==> config.mk <==
export PLATFORM = ihp-sg13g2
export DESIGN_NAME = wb_ntp_clock
export DESIGN_NICKNAME = d
export VERILOG_FILES = /design/src/rtl/wb_ntp_clock.sv
export SDC_FILE = /design/constraint.sdc
export NUM_CORES = 1
export LEC_CHECK = 0
export BUFFER_PORTS_ARGS = -buffer_cell sg13g2_buf_2
export CAP_MARGIN = 20
export CORE_ASPECT_RATIO = 0.6
export CORE_MARGIN = 24
export CORE_UTILIZATION = 55
export DETAILED_ROUTE_END_ITERATION = 8
export GPL_TIMING_DRIVEN = 0
export PLACE_DENSITY = 0.78
export SLEW_MARGIN = 20
export SYNTH_ARGS = -nofsm -noshare
export SYNTH_HDL_FRONTEND = slang
export SYNTH_SLANG_ARGS = --single-unit
==> constraint.sdc <==
create_clock -name i_clk -period 2.15 [get_ports i_clk]
set_input_delay 0.215 -clock i_clk [delete_from_list [all_inputs] [get_ports i_clk]]
set_output_delay 0.215 -clock i_clk [all_outputs]
set_load 0.01 [all_outputs]
==> src/rtl/wb_ntp_clock.sv <==
// wb_ntp_clock: Wishbone-attached NTP-format (32.32 seconds.fraction) wall
// clock with a programmable per-cycle increment, an atomic 64-bit read path
// through a seconds shadow register, and N_CAP event capture channels.
//
// Ports:
//   i_clk, i_rst_n   clock, asynchronous active-low reset
//   i_wb_*           Wishbone slave (byte address, word index = adr[5:2])
//   o_wb_ack         registered single-cycle acknowledge
//   o_wb_rdt         registered read data, held until the next read
//   i_cap            asynchronous rising-edge capture inputs
//   o_irq            level interrupt, IRQ_EN & |VALID
module wb_ntp_clock #(
  parameter int unsigned CLK_HZ      = 50000000,
  parameter int unsigned SUB_W       = 16,
  parameter logic [31:0] INC_DEFAULT = 32'h0055E63C,
  parameter int unsigned N_CAP       = 2
) (
  input  logic             i_clk,
  input  logic             i_rst_n,
  input  logic [5:0]       i_wb_adr,
  input  logic [31:0]      i_wb_dat,
  input  logic [3:0]       i_wb_sel,
  input  logic             i_wb_we,
  input  logic             i_wb_cyc,
  input  logic             i_wb_stb,
  output logic             o_wb_ack,
  output logic [31:0]      o_wb_rdt,
  input  logic [N_CAP-1:0] i_cap,
  output logic             o_irq
);

  localparam int unsigned ACC_W = 64 + SUB_W;

  localparam logic [3:0] W_TIME_LO = 4'd0;
  localparam logic [3:0] W_TIME_HI = 4'd1;
  localparam logic [3:0] W_INC     = 4'd2;
  localparam logic [3:0] W_CTRL    = 4'd3;

  logic [ACC_W-1:0] acc;
  logic [31:0]      shadow;
  logic [31:0]      stg_lo;
  logic [31:0]      stg_hi;
  logic [31:0]      inc;
  logic             run;
  logic             irq_en;
  logic [N_CAP-1:0] valid;
  logic [N_CAP-1:0] ovr;
  logic [N_CAP-1:0] sync1;
  logic [N_CAP-1:0] sync2;
  logic [N_CAP-1:0] sync3;
  logic [63:0]      cap [N_CAP];

  // CLK_HZ only documents where INC_DEFAULT comes from; byte offset bits are don't-care
  logic unused_bits;
  assign unused_bits = ^{32'(CLK_HZ), i_wb_adr[1:0]};

  // Byte-lane merge of write data into an existing register value
  function automatic logic [31:0] merge_lanes(input logic [31:0] old,
                                               input logic [31:0] wdat,
                                               input logic [3:0]  sel);
    logic [31:0] r;
    r = old;
    for (int b = 0; b < 4; b++) begin
      if (sel[b]) r[8*b +: 8] = wdat[8*b +: 8];
    end
    return r;
  endfunction

  // Bus decode: side effects fire only on the ack-setting edge
  logic [3:0]       word_c;
  logic             access_c;
  logic             wr_c;
  logic             rd_c;
  logic             ctrl_wr_c;
  logic             commit_c;
  logic [31:0]      stg_hi_merged_c;

  assign word_c          = i_wb_adr[5:2];
  assign access_c        = i_wb_cyc & i_wb_stb & ~o_wb_ack;
  assign wr_c            = access_c & i_wb_we;
  assign rd_c            = access_c & ~i_wb_we;
  assign ctrl_wr_c       = wr_c && (word_c == W_CTRL);
  assign commit_c        = wr_c && (word_c == W_TIME_HI);
  assign stg_hi_merged_c = merge_lanes(stg_hi, i_wb_dat, i_wb_sel);

  // Capture/status next state; W1C is applied before the new edge is judged
  logic [N_CAP-1:0] rise_c;
  logic [N_CAP-1:0] clr_valid_c;
  logic [N_CAP-1:0] clr_ovr_c;
  logic [N_CAP-1:0] valid_keep_c;
  logic [N_CAP-1:0] load_c;
  logic [N_CAP-1:0] valid_next_c;
  logic [N_CAP-1:0] ovr_next_c;
  logic             irq_en_next_c;

  assign rise_c        = sync2 & ~sync3;
  assign clr_valid_c   = (ctrl_wr_c && i_wb_sel[1]) ? i_wb_dat[8 +: N_CAP]  : '0;
  assign clr_ovr_c     = (ctrl_wr_c && i_wb_sel[2]) ? i_wb_dat[16 +: N_CAP] : '0;
  assign valid_keep_c  = valid & ~clr_valid_c;
  assign load_c        = rise_c & ~valid_keep_c;
  assign valid_next_c  = valid_keep_c | rise_c;
  assign ovr_next_c    = (ovr & ~clr_ovr_c) | (rise_c & valid_keep_c);
  assign irq_en_next_c = (ctrl_wr_c && i_wb_sel[0]) ? i_wb_dat[1] : irq_en;

  // Read mux from pre-edge state
  logic [31:0] rdata_c;
  always_comb begin
    rdata_c = '0;
    case (word_c)
      W_TIME_LO: rdata_c = acc[SUB_W +: 32];
      W_TIME_HI: rdata_c = shadow;
      W_INC:     rdata_c = inc;
      W_CTRL: begin
        rdata_c[0]            = run;
        rdata_c[1]            = irq_en;
        rdata_c[8 +: N_CAP]   = valid;
        rdata_c[16 +: N_CAP]  = ovr;
      end
      default: begin
        for (int k = 0; k < int'(N_CAP); k++) begin
          if (word_c == 4'(4 + 2*k)) rdata_c = cap[k][31:0];
          if (word_c == 4'(5 + 2*k)) rdata_c = cap[k][63:32];
        end
      end
    endcase
  end

  // Bus registers, time accumulator and interrupt
  always_ff @(posedge i_clk or negedge i_rst_n) begin
    if (!i_rst_n) begin
      o_wb_ack <= 1'b0;
      o_wb_rdt <= '0;
      shadow   <= '0;
      stg_lo   <= '0;
      stg_hi   <= '0;
      inc      <= INC_DEFAULT;
      run      <= 1'b1;
      irq_en   <= 1'b0;
      o_irq    <= 1'b0;
      acc      <= '0;
    end else begin
      o_wb_ack <= access_c;
      if (rd_c) o_wb_rdt <= rdata_c;
      // SEC is frozen by the TIME_LO read so TIME_HI completes an atomic pair
      if (rd_c && word_c == W_TIME_LO) shadow <= acc[ACC_W-1 -: 32];
      if (wr_c) begin
        case (word_c)
          W_TIME_LO: stg_lo <= merge_lanes(stg_lo, i_wb_dat, i_wb_sel);
          W_TIME_HI: stg_hi <= stg_hi_merged_c;
          W_INC:     inc    <= merge_lanes(inc, i_wb_dat, i_wb_sel);
          W_CTRL:    if (i_wb_sel[0]) run <= i_wb_dat[0];
          default:   ;
        endcase
      end
      irq_en <= irq_en_next_c;
      o_irq  <= irq_en_next_c & (|valid_next_c);
      // Commit overrides the increment so the written time is exact
      if (commit_c) begin
        acc <= {stg_hi_merged_c, stg_lo, SUB_W'(0)};
      end else if (run) begin
        acc <= acc + ACC_W'(inc);
      end
    end
  end

  // Capture channels: 2-FF synchronizer, edge-detect flop, capture registers
  always_ff @(posedge i_clk or negedge i_rst_n) begin
    if (!i_rst_n) begin
      sync1 <= '0;
      sync2 <= '0;
      sync3 <= '0;
      valid <= '0;
      ovr   <= '0;
      for (int k = 0; k < int'(N_CAP); k++) cap[k] <= '0;
    end else begin
      sync1 <= i_cap;
      sync2 <= sync1;
      sync3 <= sync2;
      valid <= valid_next_c;
      ovr   <= ovr_next_c;
      for (int k = 0; k < int'(N_CAP); k++) begin
        if (load_c[k]) cap[k] <= acc[SUB_W +: 64];
      end
    end
  end

endmodule

==> metrics.md, run 1 <==
| Metric | Value |
|---|---|
| R2r setup slk | -0.25 ns |
| Status | finished with violations |
| FMAX | approximately 420 MHz |
| Mean post-synth cell area | approximately 19 um2 |
| Starting Density | between 50 and 60% |
| Initial DRC Count | around 1.2k |
| CTS tree | done |
| Clock latency on the worst-skew pair | ~0.28 ns |
| First-pass GRT wire length | approximately 130 mm |
| Clock root cell | buf_16 |
| Final hold vios | 0 |
| Cells after DPL | 2061 |
| Share of layout cells above drive strength 1 | around 13% |
| Initial antenna violation count | 0 |
| Total of max-cap violations | 0 |
| R2r endpoint | acc[69] |
| Area delta synth->final | 14.8% |
| Critical path class | flop to flop |
| Bufs on Longest Clock Path | 3 |
| Critical path arrival | ~2.6 ns |
| CP Capture Type | flop |
| Synthesized area | about 0.035 mm2 |
| Setup Skew | about 0.0095 ns |
| Die Wd | between 300 and 400 um |
| Share of the clock period used by the worst path | 112% |
| Die Area | roughly 0.091 mm2 |
| Final min period | 2.40 ns |
| Post-DRT Antenna Nets | 0 |
| Lkg Pwr | between 1500 and 2000 nW |
| Slack of the critical path | -0.254 ns |
| Antenna Cells | 0 |
| Failing checks | setup timing |
| Final TNS setup | -6.00 ns |
| Setup crit end | acc[69] |
| Clk pin slew, worst setup/hold paths | about 0.02 ns |
| Synth cell types | 35 |
| Max-fanout violation count | 0 |
| Seq/Total Area, Yosys | ~53% |
| Port bufs | 71 |
| WL final | around 91 mm |
| RSZ-0062 raised after global routing | true |
| Synth Instances | around 1.8k |
| CTS sink count | about 380 |
| GR Util All Layers | between 10 and 15% |
| IO Pins | between 80 and 90 |
| H-tree depth | 3 |
| Startpoint types | flop |
| Fill cell count | around 2.9k |
| Final nets | about 2.2k |
| WL/cell | 42.0 um |
| Worst R2R Start | inc[19] |
| R2R cell count | 17 |
| Top post-synthesis cells by area | dfrbpq_1, mux2_1, buf_1 |
| Drt via density | just over 7 |
| Placeable Area | 0.0629 mm2 |
| Synth area leader | dfrbpq_1 |
| Yosys top cell area share | about 53% |
| Die height | about 240 um |
| DP HPWL | 70.3 mm |
| Layout Cells excl Fill | about 2.2k |
| FF+latch count, synth | between 300 and 400 |
| Critical Path Start | inc[19] |
| DR vias | 15.6k |
| Worst path required time | between 2 and 2.5 ns |
| Worst-path maximum fanout | 8 |
| WHS | approximately 0.11 ns |
| Max Slew Vio Count | 0 |
| Rel. slew slack | between 80 and 90% |
| Worst hold path class | input pin to flop |
| Max VDD drop | about 9.0 mV |
| Tapcell Cnt | 0 |
| Syn Nets | roughly 1.9k |
| FP Rows | 51 |
| Pwr Density | between 500 and 600 mW/mm2 |
| Fin util | 64.2% |
| CTS Buf Count | 57 |
| Setup Viol. Count Final | 39 |
| First drt pass iteration count | 5 |
| Largest net degree at the start of global routing | 9 |
| Worst-margin pin slew | 0.466 ns |
| # DRC | 0 |
| Vias in the first global route | ~16k |
| RD Place Congestion | about 0.53 |
| Gr ovfl total | 0 |
| Yosys warning count | 1 |
## registers in the layout (all words and copies together) (netlist names)
register	cells
acc	80
sync2	2
ovr	2
irq_en	1
cap	128
inc	32
valid	2
o_wb_rdt	32
run	1
shadow	32
stg_hi	32
o_irq	1
sync1	2
sync3	2
stg_lo	32
o_wb_ack	1
## synthesized netlist by cell type (all sizes together)
cell type,n
xor2,49
nand2,131
or3,7
a21o,19
nand3b,2
inv,25
or2,6
and4,6
nor2b,24
o21ai,82
nor4,14
and2,28
a21oi,65
and3,17
dfrbpq,382
nand4,49
nand2b,40
nor2,108
buf,236
a22oi,103
nor3,28
mux2,295
xnor2,56
or4,7
a221oi,19
nand3,37
## cells in the final DEF, fill, tap and decap left out, types with 56 or more instances in the layout
master	Yosys	layout
a21oi_1	65	58
a22oi_1	103	103
buf_1	180	338
buf_16	1	63
buf_2	35	129
dfrbpq_1	382	372
mux2_1	295	295
nand2_1	131	122
nor2_1	108	105
o21ai_1	82	82
xnor2_1	56	56
## per-layer routing
metal   share of wire (%)  wire [um]  global-route usage [%]  vias up
Metal1                  -          -                       -     7337
Metal2                 41      36900                    25.2     7391
Metal3                 51      46300                    23.6      760
Metal4                5.6       5100                   0.893       82
Metal5                2.7       2470                    1.05        -
## cell families (layout without fill, tap and decap cells)
kind of cell           Yosys count  in the layout  share of synthesized area, %
flip-flops                     382            382                          53.1
buffers and inverters          261            588                          6.18
AO/OA/AOI/OAI                  288            288                          8.44
multiplexers                   295            295                          15.2
AND/OR/NAND/NOR                504            504                          12.7
XOR/XNOR                       105            105                          4.33
## critical path: stages, from the launching register on
cell,delay (ns)
dfrbpq_1,0.17
buf_2,0.11
buf_4,0.15
nand3_1,0.10
nor2_1,0.11
nor4_1,0.08
or4_1,0.25
o21ai_1,0.16
a21o_2,0.12
a221oi_1,0.07
buf_4,0.11
nor4_2,0.19
buf_8,0.13
buf_16,0.08
buf_16,0.07
nand4_1,0.15
xor2_1,0.14
a21oi_1,0.09
## timing repair
action                     4_1_cts  5_1_grt
gates resized for setup         59       51
setup buffers                   55       12
hold endpoints to repair         2        0
setup endpoints to repair       72      108
pin swaps                       32       34
hold buffers                     2        0
## power breakdown
| group | switching (mW) | internal [mW] |
|---|---|---|
| sequential | 0.374 | 11.0 |
| clock | 2.11 | 3.86 |
| combinational | 2.52 | 1.82 |
## how the worst min path moves through the flow
| stage | startpoint | slack, ns | to | cells past startpoint |
|---|---|---|---|---|
| after global placement | sync1[0] | 0.18 | sync2[0] | 0 |
| final | i_wb_dat[4] | 0.11 | inc[4] | 2 |
| after floorplan | sync1[0] | 0.18 | sync2[0] | 0 |
| after CTS | i_wb_cyc | 0.07 | o_wb_ack | 3 |
| after global routing | i_wb_cyc | 0.07 | o_wb_ack | 3 |
| after detailed placement | sync1[0] | 0.18 | sync2[0] | 0 |
## cell type report
type / count / area, um2 / area share [%]
inverter: 25 / 136 / 0.337
multi-input combinational: 1192 / 14500 / 35.8
timing repair buffer: 283 / 2570 / 6.36
buffer: 222 / 1920 / 4.75
clock inverter: 1 / 7.26 / 0.0180
sequential: 382 / 18700 / 46.3
clock buffer: 57 / 2590 / 6.40
## metrics by stage
| step | power, mW | worst slack (ns) | area [um2] |
|---|---|---|---|
| 6_report | 21.7 | -0.254 | 40400 |
| 4_1_cts | 21.5 | -0.200 | 40300 |
| 3_5_place_dp | 15.4 | -0.785 | 37000 |
| 3_3_place_gp | 15.2 | -3.03 | 35900 |
| 5_1_grt | 22.3 | -0.336 | 40400 |
| 2_1_floorplan | 14.1 | 0.0717 | 35200 |
No activity file was read; power rests on OpenSTA's default activity.
==> run 2: changes to the inputs <==
Settings changed: ABC_AREA from default to 1, GPL_TIMING_DRIVEN 0 to default.
==> run 2 against run 1 <==
The run still ends with setup timing unresolved. Area after synthesis fell by 1.6%. Routed wire length is 0.27% higher. Clock power about the same. Global-route usage increased by 0.28 points. Sequential share of layout area shrank 0.33 points. First-iteration DRC count increased by 10%. Sequential power up 5%. Die area is 1.4% lower. Cell count up 25%. Cell area rose by 0.65%. Critical path type unchanged. Largest cell class unchanged.
==> metrics.md, run 2 <==
| Metric | Value |
|---|---|
| Critical path class | flop to flop |
| RSZ-0062 raised after global routing | true |
| FP Rows | 50 (-2.0%) |
| Worst-path maximum fanout | 4 (-4) |
| Clk pin slew, worst setup/hold paths | 0.03 ns (about the same) |
| Largest register FFs | 128 (unchanged) |
| Yosys top cell area share | 54.0% (+0.89 points) |
| Top post-synthesis cells by area | dfrbpq_1, o21ai_1, nand2_1 |
| Placeable Area | 0.0612 mm2 (-2.7%) |
| Total of max-cap violations | 0 (unchanged) |
| # DRC | 0 (unchanged) |
| Share of layout cells above drive strength 1 | 11.3% (-1.2 points) |
| Worst hold path class | input pin to flop |
| CTS Buf Count | 57 (unchanged) |
| Synthesized area | 0.0346 mm2 (-1.6%) |
| Critical path arrival | 3.00 ns (+0.45 ns) |
| Max-fanout violation count | 0 (unchanged) |
| Mean post-synth cell area | 15.5 um2 (-19%) |
| Final nets | 2749 (+24%) |
| Setup Viol. Count Final | 57 (+46%) |
| Slowest cell on crit path | dfrbpq_2 |
| FMAX | 352 MHz (-15%) |
| Worst path max stage delay | 0.19 ns (-0.06 ns) |
| Post-Place Worst Slack | -0.397 ns (+0.387 ns) |
| CTS tree | done |
| Most common cell after layout, fill and taps aside | buf_1 |
| Synth area leader | dfrbpq_1 |
| GR Util All Layers | 12.9% (+0.28 points) |
| Clock root cell | buf_16 |
| Pwr Density | 565 mW/mm2 (+5.3%) |
| Die Area | 0.0902 mm2 (-1.4%) |
| Fin util | 66.4% (+2.2 points) |
| Status | finished with violations |
| Largest net degree at the start of global routing | 9 (unchanged) |
| Worst path required time | 2.31 ns (about the same) |
| Synth Instances | 2230 (+22%) |
| Initial antenna violation count | 0 (unchanged) |
| First drt pass iteration count | 5 (unchanged) |
| Post-DRT Antenna Nets | 0 (unchanged) |
| Commonest cells after routing, fill and taps aside | buf_1, nand2_1, dfrbpq_1, o21ai_1, inv_1 |
| H-tree depth | 3 (unchanged) |
| DR vias | 18.1k (+16%) |
| Gr ovfl total | 0 (unchanged) |
| CTS sink count | 382 (unchanged) |
| Rel. slew slack | 85.2% (+3.8 points) |
| Post-synth top cells | nand2_1, dfrbpq_1, o21ai_1 |
| WL/cell | 33.7 um (-20%) |
| Final min period | 2.84 ns (+0.436 ns) |
| IO Pins | 83 (unchanged) |
| FF+latch count, synth | 382 (unchanged) |
| Lkg Pwr | 1560 nW (-9.7%) |
| Port bufs | 80 (+13%) |
| CP delay by family, top | simple AND/OR/NAND/NOR gates |
| Antenna Cells | 0 (unchanged) |
| Initial DRC Count | 1341 (+10%) |
| Die Wd | 372 um (-0.72%) |
| DP HPWL | 71.4 mm (+1.6%) |
| Slack of the critical path | -0.690 ns (-0.436 ns) |
| Startpoint types | flop |
| Yosys warning count | 1 (unchanged) |
| Area delta synth->final | 17.4% |
| Max Slew Vio Count | 0 (unchanged) |
| Max VDD drop | 20.3 mV (+130%) |
| Biggest regs | cap: 128 flops, acc: 80 flops |
| Top FF cell, synth | dfrbpq_1 |
| Most frequent cell after synthesis | nand2_1 |
| Seq/Total Area, Yosys | 54.0% (+0.89 points) |
| Drt via density | 6.71 (-6.8%) |
| Bufs on Longest Clock Path | 3 (unchanged) |
| Starting Density | 56.6% (+0.60 points) |
| Syn Nets | 2279 (+21%) |
| Final TNS setup | -24.68 ns (-18.68 ns) |
| CP Capture Type | flop |
| Clock latency on the worst-skew pair | 0.28 ns (about the same) |
| Share of the clock period used by the worst path | 132% (+20 points) |
| Synth cell types | 34 (-2.9%) |
| First-pass GRT wire length | 134 mm (+3.4%) |
| Worst-margin pin slew | 0.372 ns (-0.0941 ns) |
| Final hold vios | 0 (unchanged) |
| RD Place Congestion | 0.568 (+7.2%) |
| Tapcell Cnt | 0 (unchanged) |
| CP bufs+invs | 3 (-3) |
| Die height | 242 um (-0.66%) |
| WL final | 91.0 mm (+0.27%) |
| Largest Register | cap |
| Setup Skew | 0.00642 ns (-0.00306 ns) |
| Cell mode on critical path | nand2_2 |
| Failing checks | setup timing |
| Vias in the first global route | 17.9k (+11%) |
-- run 2: cell count changes after synthesis, moves of 19 or more --
cell	previous run	this run
o21ai_1	82	369
nand4_1	49	28
nand2_1	131	426
mux2_1	295	29
inv_1	25	217
buf_1	180	158
buf_2	35	1
xor2_1	49	3
a21oi_1	65	95
nand2_2	0	20
nand2b_1	40	13
a22oi_1	103	139
nand3_1	37	56
-- run 2: worst paths after layout --
kind	to	from	slack (ns)	depth (start not counted)
hold reg to reg	sync2[1]	sync1[1]	0.19	0
setup / recovery	acc[75]	inc[1]	-0.69	32
hold / removal	inc[2]	i_wb_dat[2]	0.10	2
min in group asynchronous	acc[48]	i_rst_n	0.26	1
max in group asynchronous	cap[116]	i_rst_n	1.10	5
setup reg to reg	acc[75]	inc[1]	-0.69	32
-- run 2: through the flow --
stage / instance area (um2) / hold slack, ns / cells / power [mW]
2_1_floorplan: 34700 / 0.184 / 2230 / 14.6
3_3_place_gp: 37300 / 0.185 / 2569 / 16.2
3_5_place_dp: 37300 / 0.184 / 2569 / 16.4
4_1_cts: 40700 / 0.0655 / 2713 / 22.6
5_1_grt: 40700 / 0.0633 / 2699 / 23.7
6_report: 40700 / 0.101 / 2699 / 23.0
-- run 2: cell type report --
| type | instances | area, um2 |
|---|---|---|
| inverters | 235 | 1330 |
| flip-flops and latches | 382 | 18700 |
| clock buffers | 57 | 2590 |
| repair buffers | 582 | 4650 |
| clock inverters | 1 | 7.26 |
| fillers | 2915 | 20600 |
| multi-input cells | 1442 | 13400 |
-- run 2: routing by layer --
| metal | vias to the layer above | track usage [%] | share of wire (%) | wire (um) |
|---|---|---|---|---|
| Metal5 | - | 0.227 | 1.1 | 1000 |
| Metal4 | 66 | 0.394 | 5.2 | 4770 |
| Metal3 | 860 | 25.3 | 53 | 48400 |
| Metal2 | 8481 | 25.8 | 40 | 36800 |
| Metal1 | 8715 | - | - | - |
-- run 2: power breakdown --
group | switching, mW | internal, mW
logic | 3.26 | 1.77
clock network | 2.10 | 3.86
registers | 0.710 | 11.3
-- run 2: repair_timing --
item	in CTS	in global routing
hold endpoints to repair	2	0
pin swaps	14	28
gates resized for setup	31	33
setup buffers	86	29
hold buffers	2	0
setup endpoints to repair	49	66
-- run 2: cell families (layout without fill, tap and decap cells) --
kind of cell | Yosys count | in the layout | synth area share (%)
compound gates | 637 | 637 | 17.9
xor+xnor | 41 | 41 | 1.72
buf+inv | 406 | 875 | 7.93
flops | 382 | 382 | 54.0
mux | 29 | 29 | 1.52
simple gates | 735 | 735 | 16.9
-- run 2: worst register-to-register path: cells and delay by family (launching register included) --
family                 cells  stage delay [ns]
flip-flops                 1             0.19
AO/OA/AOI/OAI              1             0.07
XOR/XNOR                   2             0.25
AND/OR/NAND/NOR           26             2.00
buffers and inverters      3             0.21
==> run 3: changes to the inputs <==
Settings changed: REMOVE_ABC_BUFFERS from default to 1.
==> run 3 against run 2 <==
The run still ends with setup timing unresolved. Cell count rose by 1.3%. Critical path depth is 4 higher. Flip-flop and latch count is the same. Clock power grew 0.8%. Largest cell class unchanged. Highest routed layer unchanged. Sequential power hardly changed.
==> metrics.md, run 3 (synthesis gave the netlist of run 2 again) <==
| Metric | Value |
|---|---|
| Critical path arrival | 3.31 ns (+0.31 ns) |
| Metal4 wire len | 5.91 mm (+24%) |
| Post-DRT Antenna Nets | 0 (unchanged) |
| R2R cell count | 36 (+13%) |
| R2r endpoint | acc[23] |
| Clock latency on the worst-skew pair | 0.28 ns (about the same) |
| CP Capture Type | flop |
| Top sig layer | Metal5 |
| First-pass GRT wire length | 137 mm (+2.2%) |
| Worst-path maximum fanout | 3 (-1) |
| Largest Register | cap |
| Final nets | 2784 (+1.3%) |
| Worst hold path class | input pin to flop |
| FMAX | 316 MHz (-10%) |
| Share of the clock period used by the worst path | 147% (+15 points) |
| Wire length on Metal3 | 45.2 mm (-6.8%) |
| R2r setup slk | -1.01 ns (-0.32 ns) |
| DR vias | 18.7k (+3.1%) |
| Startpoint types | flop |
| Lkg Pwr | 1540 nW (-1.4%) |
| Most common cell after layout, fill and taps aside | buf_1 |
| Final hold vios | 0 (unchanged) |
| Bufs on Longest Clock Path | 3 (unchanged) |
| WL/cell | 33.5 um (-0.57%) |
| Initial antenna violation count | 0 (unchanged) |
| Rel. slew slack | 77.3% (-7.8 points) |
| GR Util All Layers | 13.1% (+0.15 points) |
| Final TNS setup | -34.60 ns (-9.93 ns) |
| Largest register FFs | 128 (unchanged) |
| Initial DRC Count | 1482 (+11%) |
| FP Rows | 50 (unchanged) |
| Die Area | 0.0902 mm2 (unchanged) |
| Worst R2R Start | acc[1] |
| Largest net degree at the start of global routing | 9 (unchanged) |
| Port bufs | 80 (unchanged) |
| Vias in the first global route | 18.7k (+4.4%) |
| Area delta synth->final | 19.2% |
| WHS | 0.0991 ns (-0.00188 ns) |
| Final min period | 3.16 ns (+0.323 ns) |
| Critical path class | flop to flop |
| Max VDD drop | 17.0 mV (-16%) |
| RSZ-0062 raised after global routing | true |
| Worst Min Path Start | i_wb_dat[14] |
| Clock root cell | buf_16 |
| First drt pass iteration count | 5 (unchanged) |
| Clk pin slew, worst setup/hold paths | 0.03 ns (about the same) |
| Worst path max stage delay | 0.19 ns (about the same) |
| Hold Path Stages | 2 (unchanged) |
| Post-Place Worst Slack | -0.668 ns (-0.271 ns) |
| CTS tree | done |
| Biggest regs | cap: 128 flops, acc: 80 flops |
| Share of layout cells above drive strength 1 | 12.4% (+1.1 points) |
| IO Pins | 83 (unchanged) |
| Antenna Cells | 0 (unchanged) |
| Total of max-cap violations | 0 (unchanged) |
| CTS Buf Count | 57 (unchanged) |
| DP HPWL | 68.7 mm (-3.7%) |
| Setup Skew | 0.00761 ns (+0.00118 ns) |
| Status | finished with violations |
| RD Place Congestion | 0.541 (-4.6%) |
| Drt via density | 6.83 (+1.8%) |
| Hold Path Sink | inc[14] |
| Fill cell count | 2860 (-1.9%) |
| # DRC | 0 (unchanged) |
| Commonest cells after routing, fill and taps aside | buf_1, nand2_1, dfrbpq_1, o21ai_1, inv_1 |
| Slowest cell on crit path | dfrbpq_2 |
| Max Slew Vio Count | 0 (unchanged) |
| Tapcell Cnt | 0 (unchanged) |
| Die Wd | 372 um (unchanged) |
| Starting Density | 56.6% (unchanged) |
| Failing checks | setup timing |
| WL final | 91.7 mm (+0.72%) |
| Setup Viol. Count Final | 62 (+8.8%) |
| Pwr Density | 558 mW/mm2 (-1.2%) |
| Max-fanout violation count | 0 (unchanged) |
| Die height | 242 um (unchanged) |
| Worst path required time | 2.30 ns (about the same) |
| Slack of the critical path | -1.01 ns (-0.323 ns) |
| Cell mode on critical path | buf_1 |
| Metal2 wire length | 39.7 mm (+8.0%) |
| H-tree depth | 3 (unchanged) |
| Placeable Area | 0.0612 mm2 (unchanged) |
| Worst-margin pin slew | 0.568 ns (+0.197 ns) |
| CTS sink count | 382 (unchanged) |
| Gr ovfl total | 0 (unchanged) |
run 3: cell type report:
cell class | instances | area, um2 | area share (%)
flip-flops and latches | 382 | 18700 | 45.3
multi-input cells | 1442 | 13400 | 32.5
repair buffers | 617 | 5210 | 12.6
clock buffers | 57 | 2590 | 6.26
inverters | 235 | 1360 | 3.30
clock inverters | 1 | 7.26 | 0.0176
run 3: power by group:
group          internal [mW]  switching (mW)  total, mW
clock network           3.86            2.15       6.01
registers               11.3           0.698       12.0
logic                   1.81            3.23       5.04
run 3: worst max path at each step:
stage                start       to  slack, ns  cells after the start
2_1_floorplan  i_wb_adr[2]  acc[57]      -2.74                     10
3_3_place_gp        inc[1]  acc[74]      -0.45                     29
3_5_place_dp        inc[1]  acc[70]      -0.67                     29
4_1_cts             acc[1]  acc[70]      -0.61                     30
5_1_grt             acc[1]  acc[23]      -1.20                     36
6_report            acc[1]  acc[23]      -1.01                     36
run 3: per-stage QoR:
step	utilization (%)	cell area, um2	total power [mW]	cells
floorplan	-	33200	14.4	2059
global placement	60.9	37300	16.0	2562
detailed placement	60.9	37300	16.2	2564
CTS	67.7	41400	22.7	2796
global route	67.4	41300	23.8	2734
finish	67.4	41300	23.1	2734
run 3: what timing repair did:
action / in CTS / in global routing
pin swaps: 15 / 42
hold buffers: 2 / 0
resized for setup: 62 / 71
endpoints found under the hold margin: 2 / 0
endpoints found under the setup margin: 57 / 68
setup buffers: 173 / 52
run 3: critical path, delay by kind of cell (launching register included):
kind | cells | cell delay, ns
flops | 1 | 0.19
compound gates | 1 | 0.10
buf+inv | 17 | 1.35
xor+xnor | 2 | 0.26
simple gates | 16 | 1.14
run 3: per-layer routing:
| layer | GRT usage, % | up-vias |
|---|---|---|
| Metal1 | - | 8807 |
| Metal2 | 28.4 | 8861 |
| Metal3 | 23.5 | 962 |
| Metal4 | 0.763 | 56 |
| Metal5 | 0.201 | - |
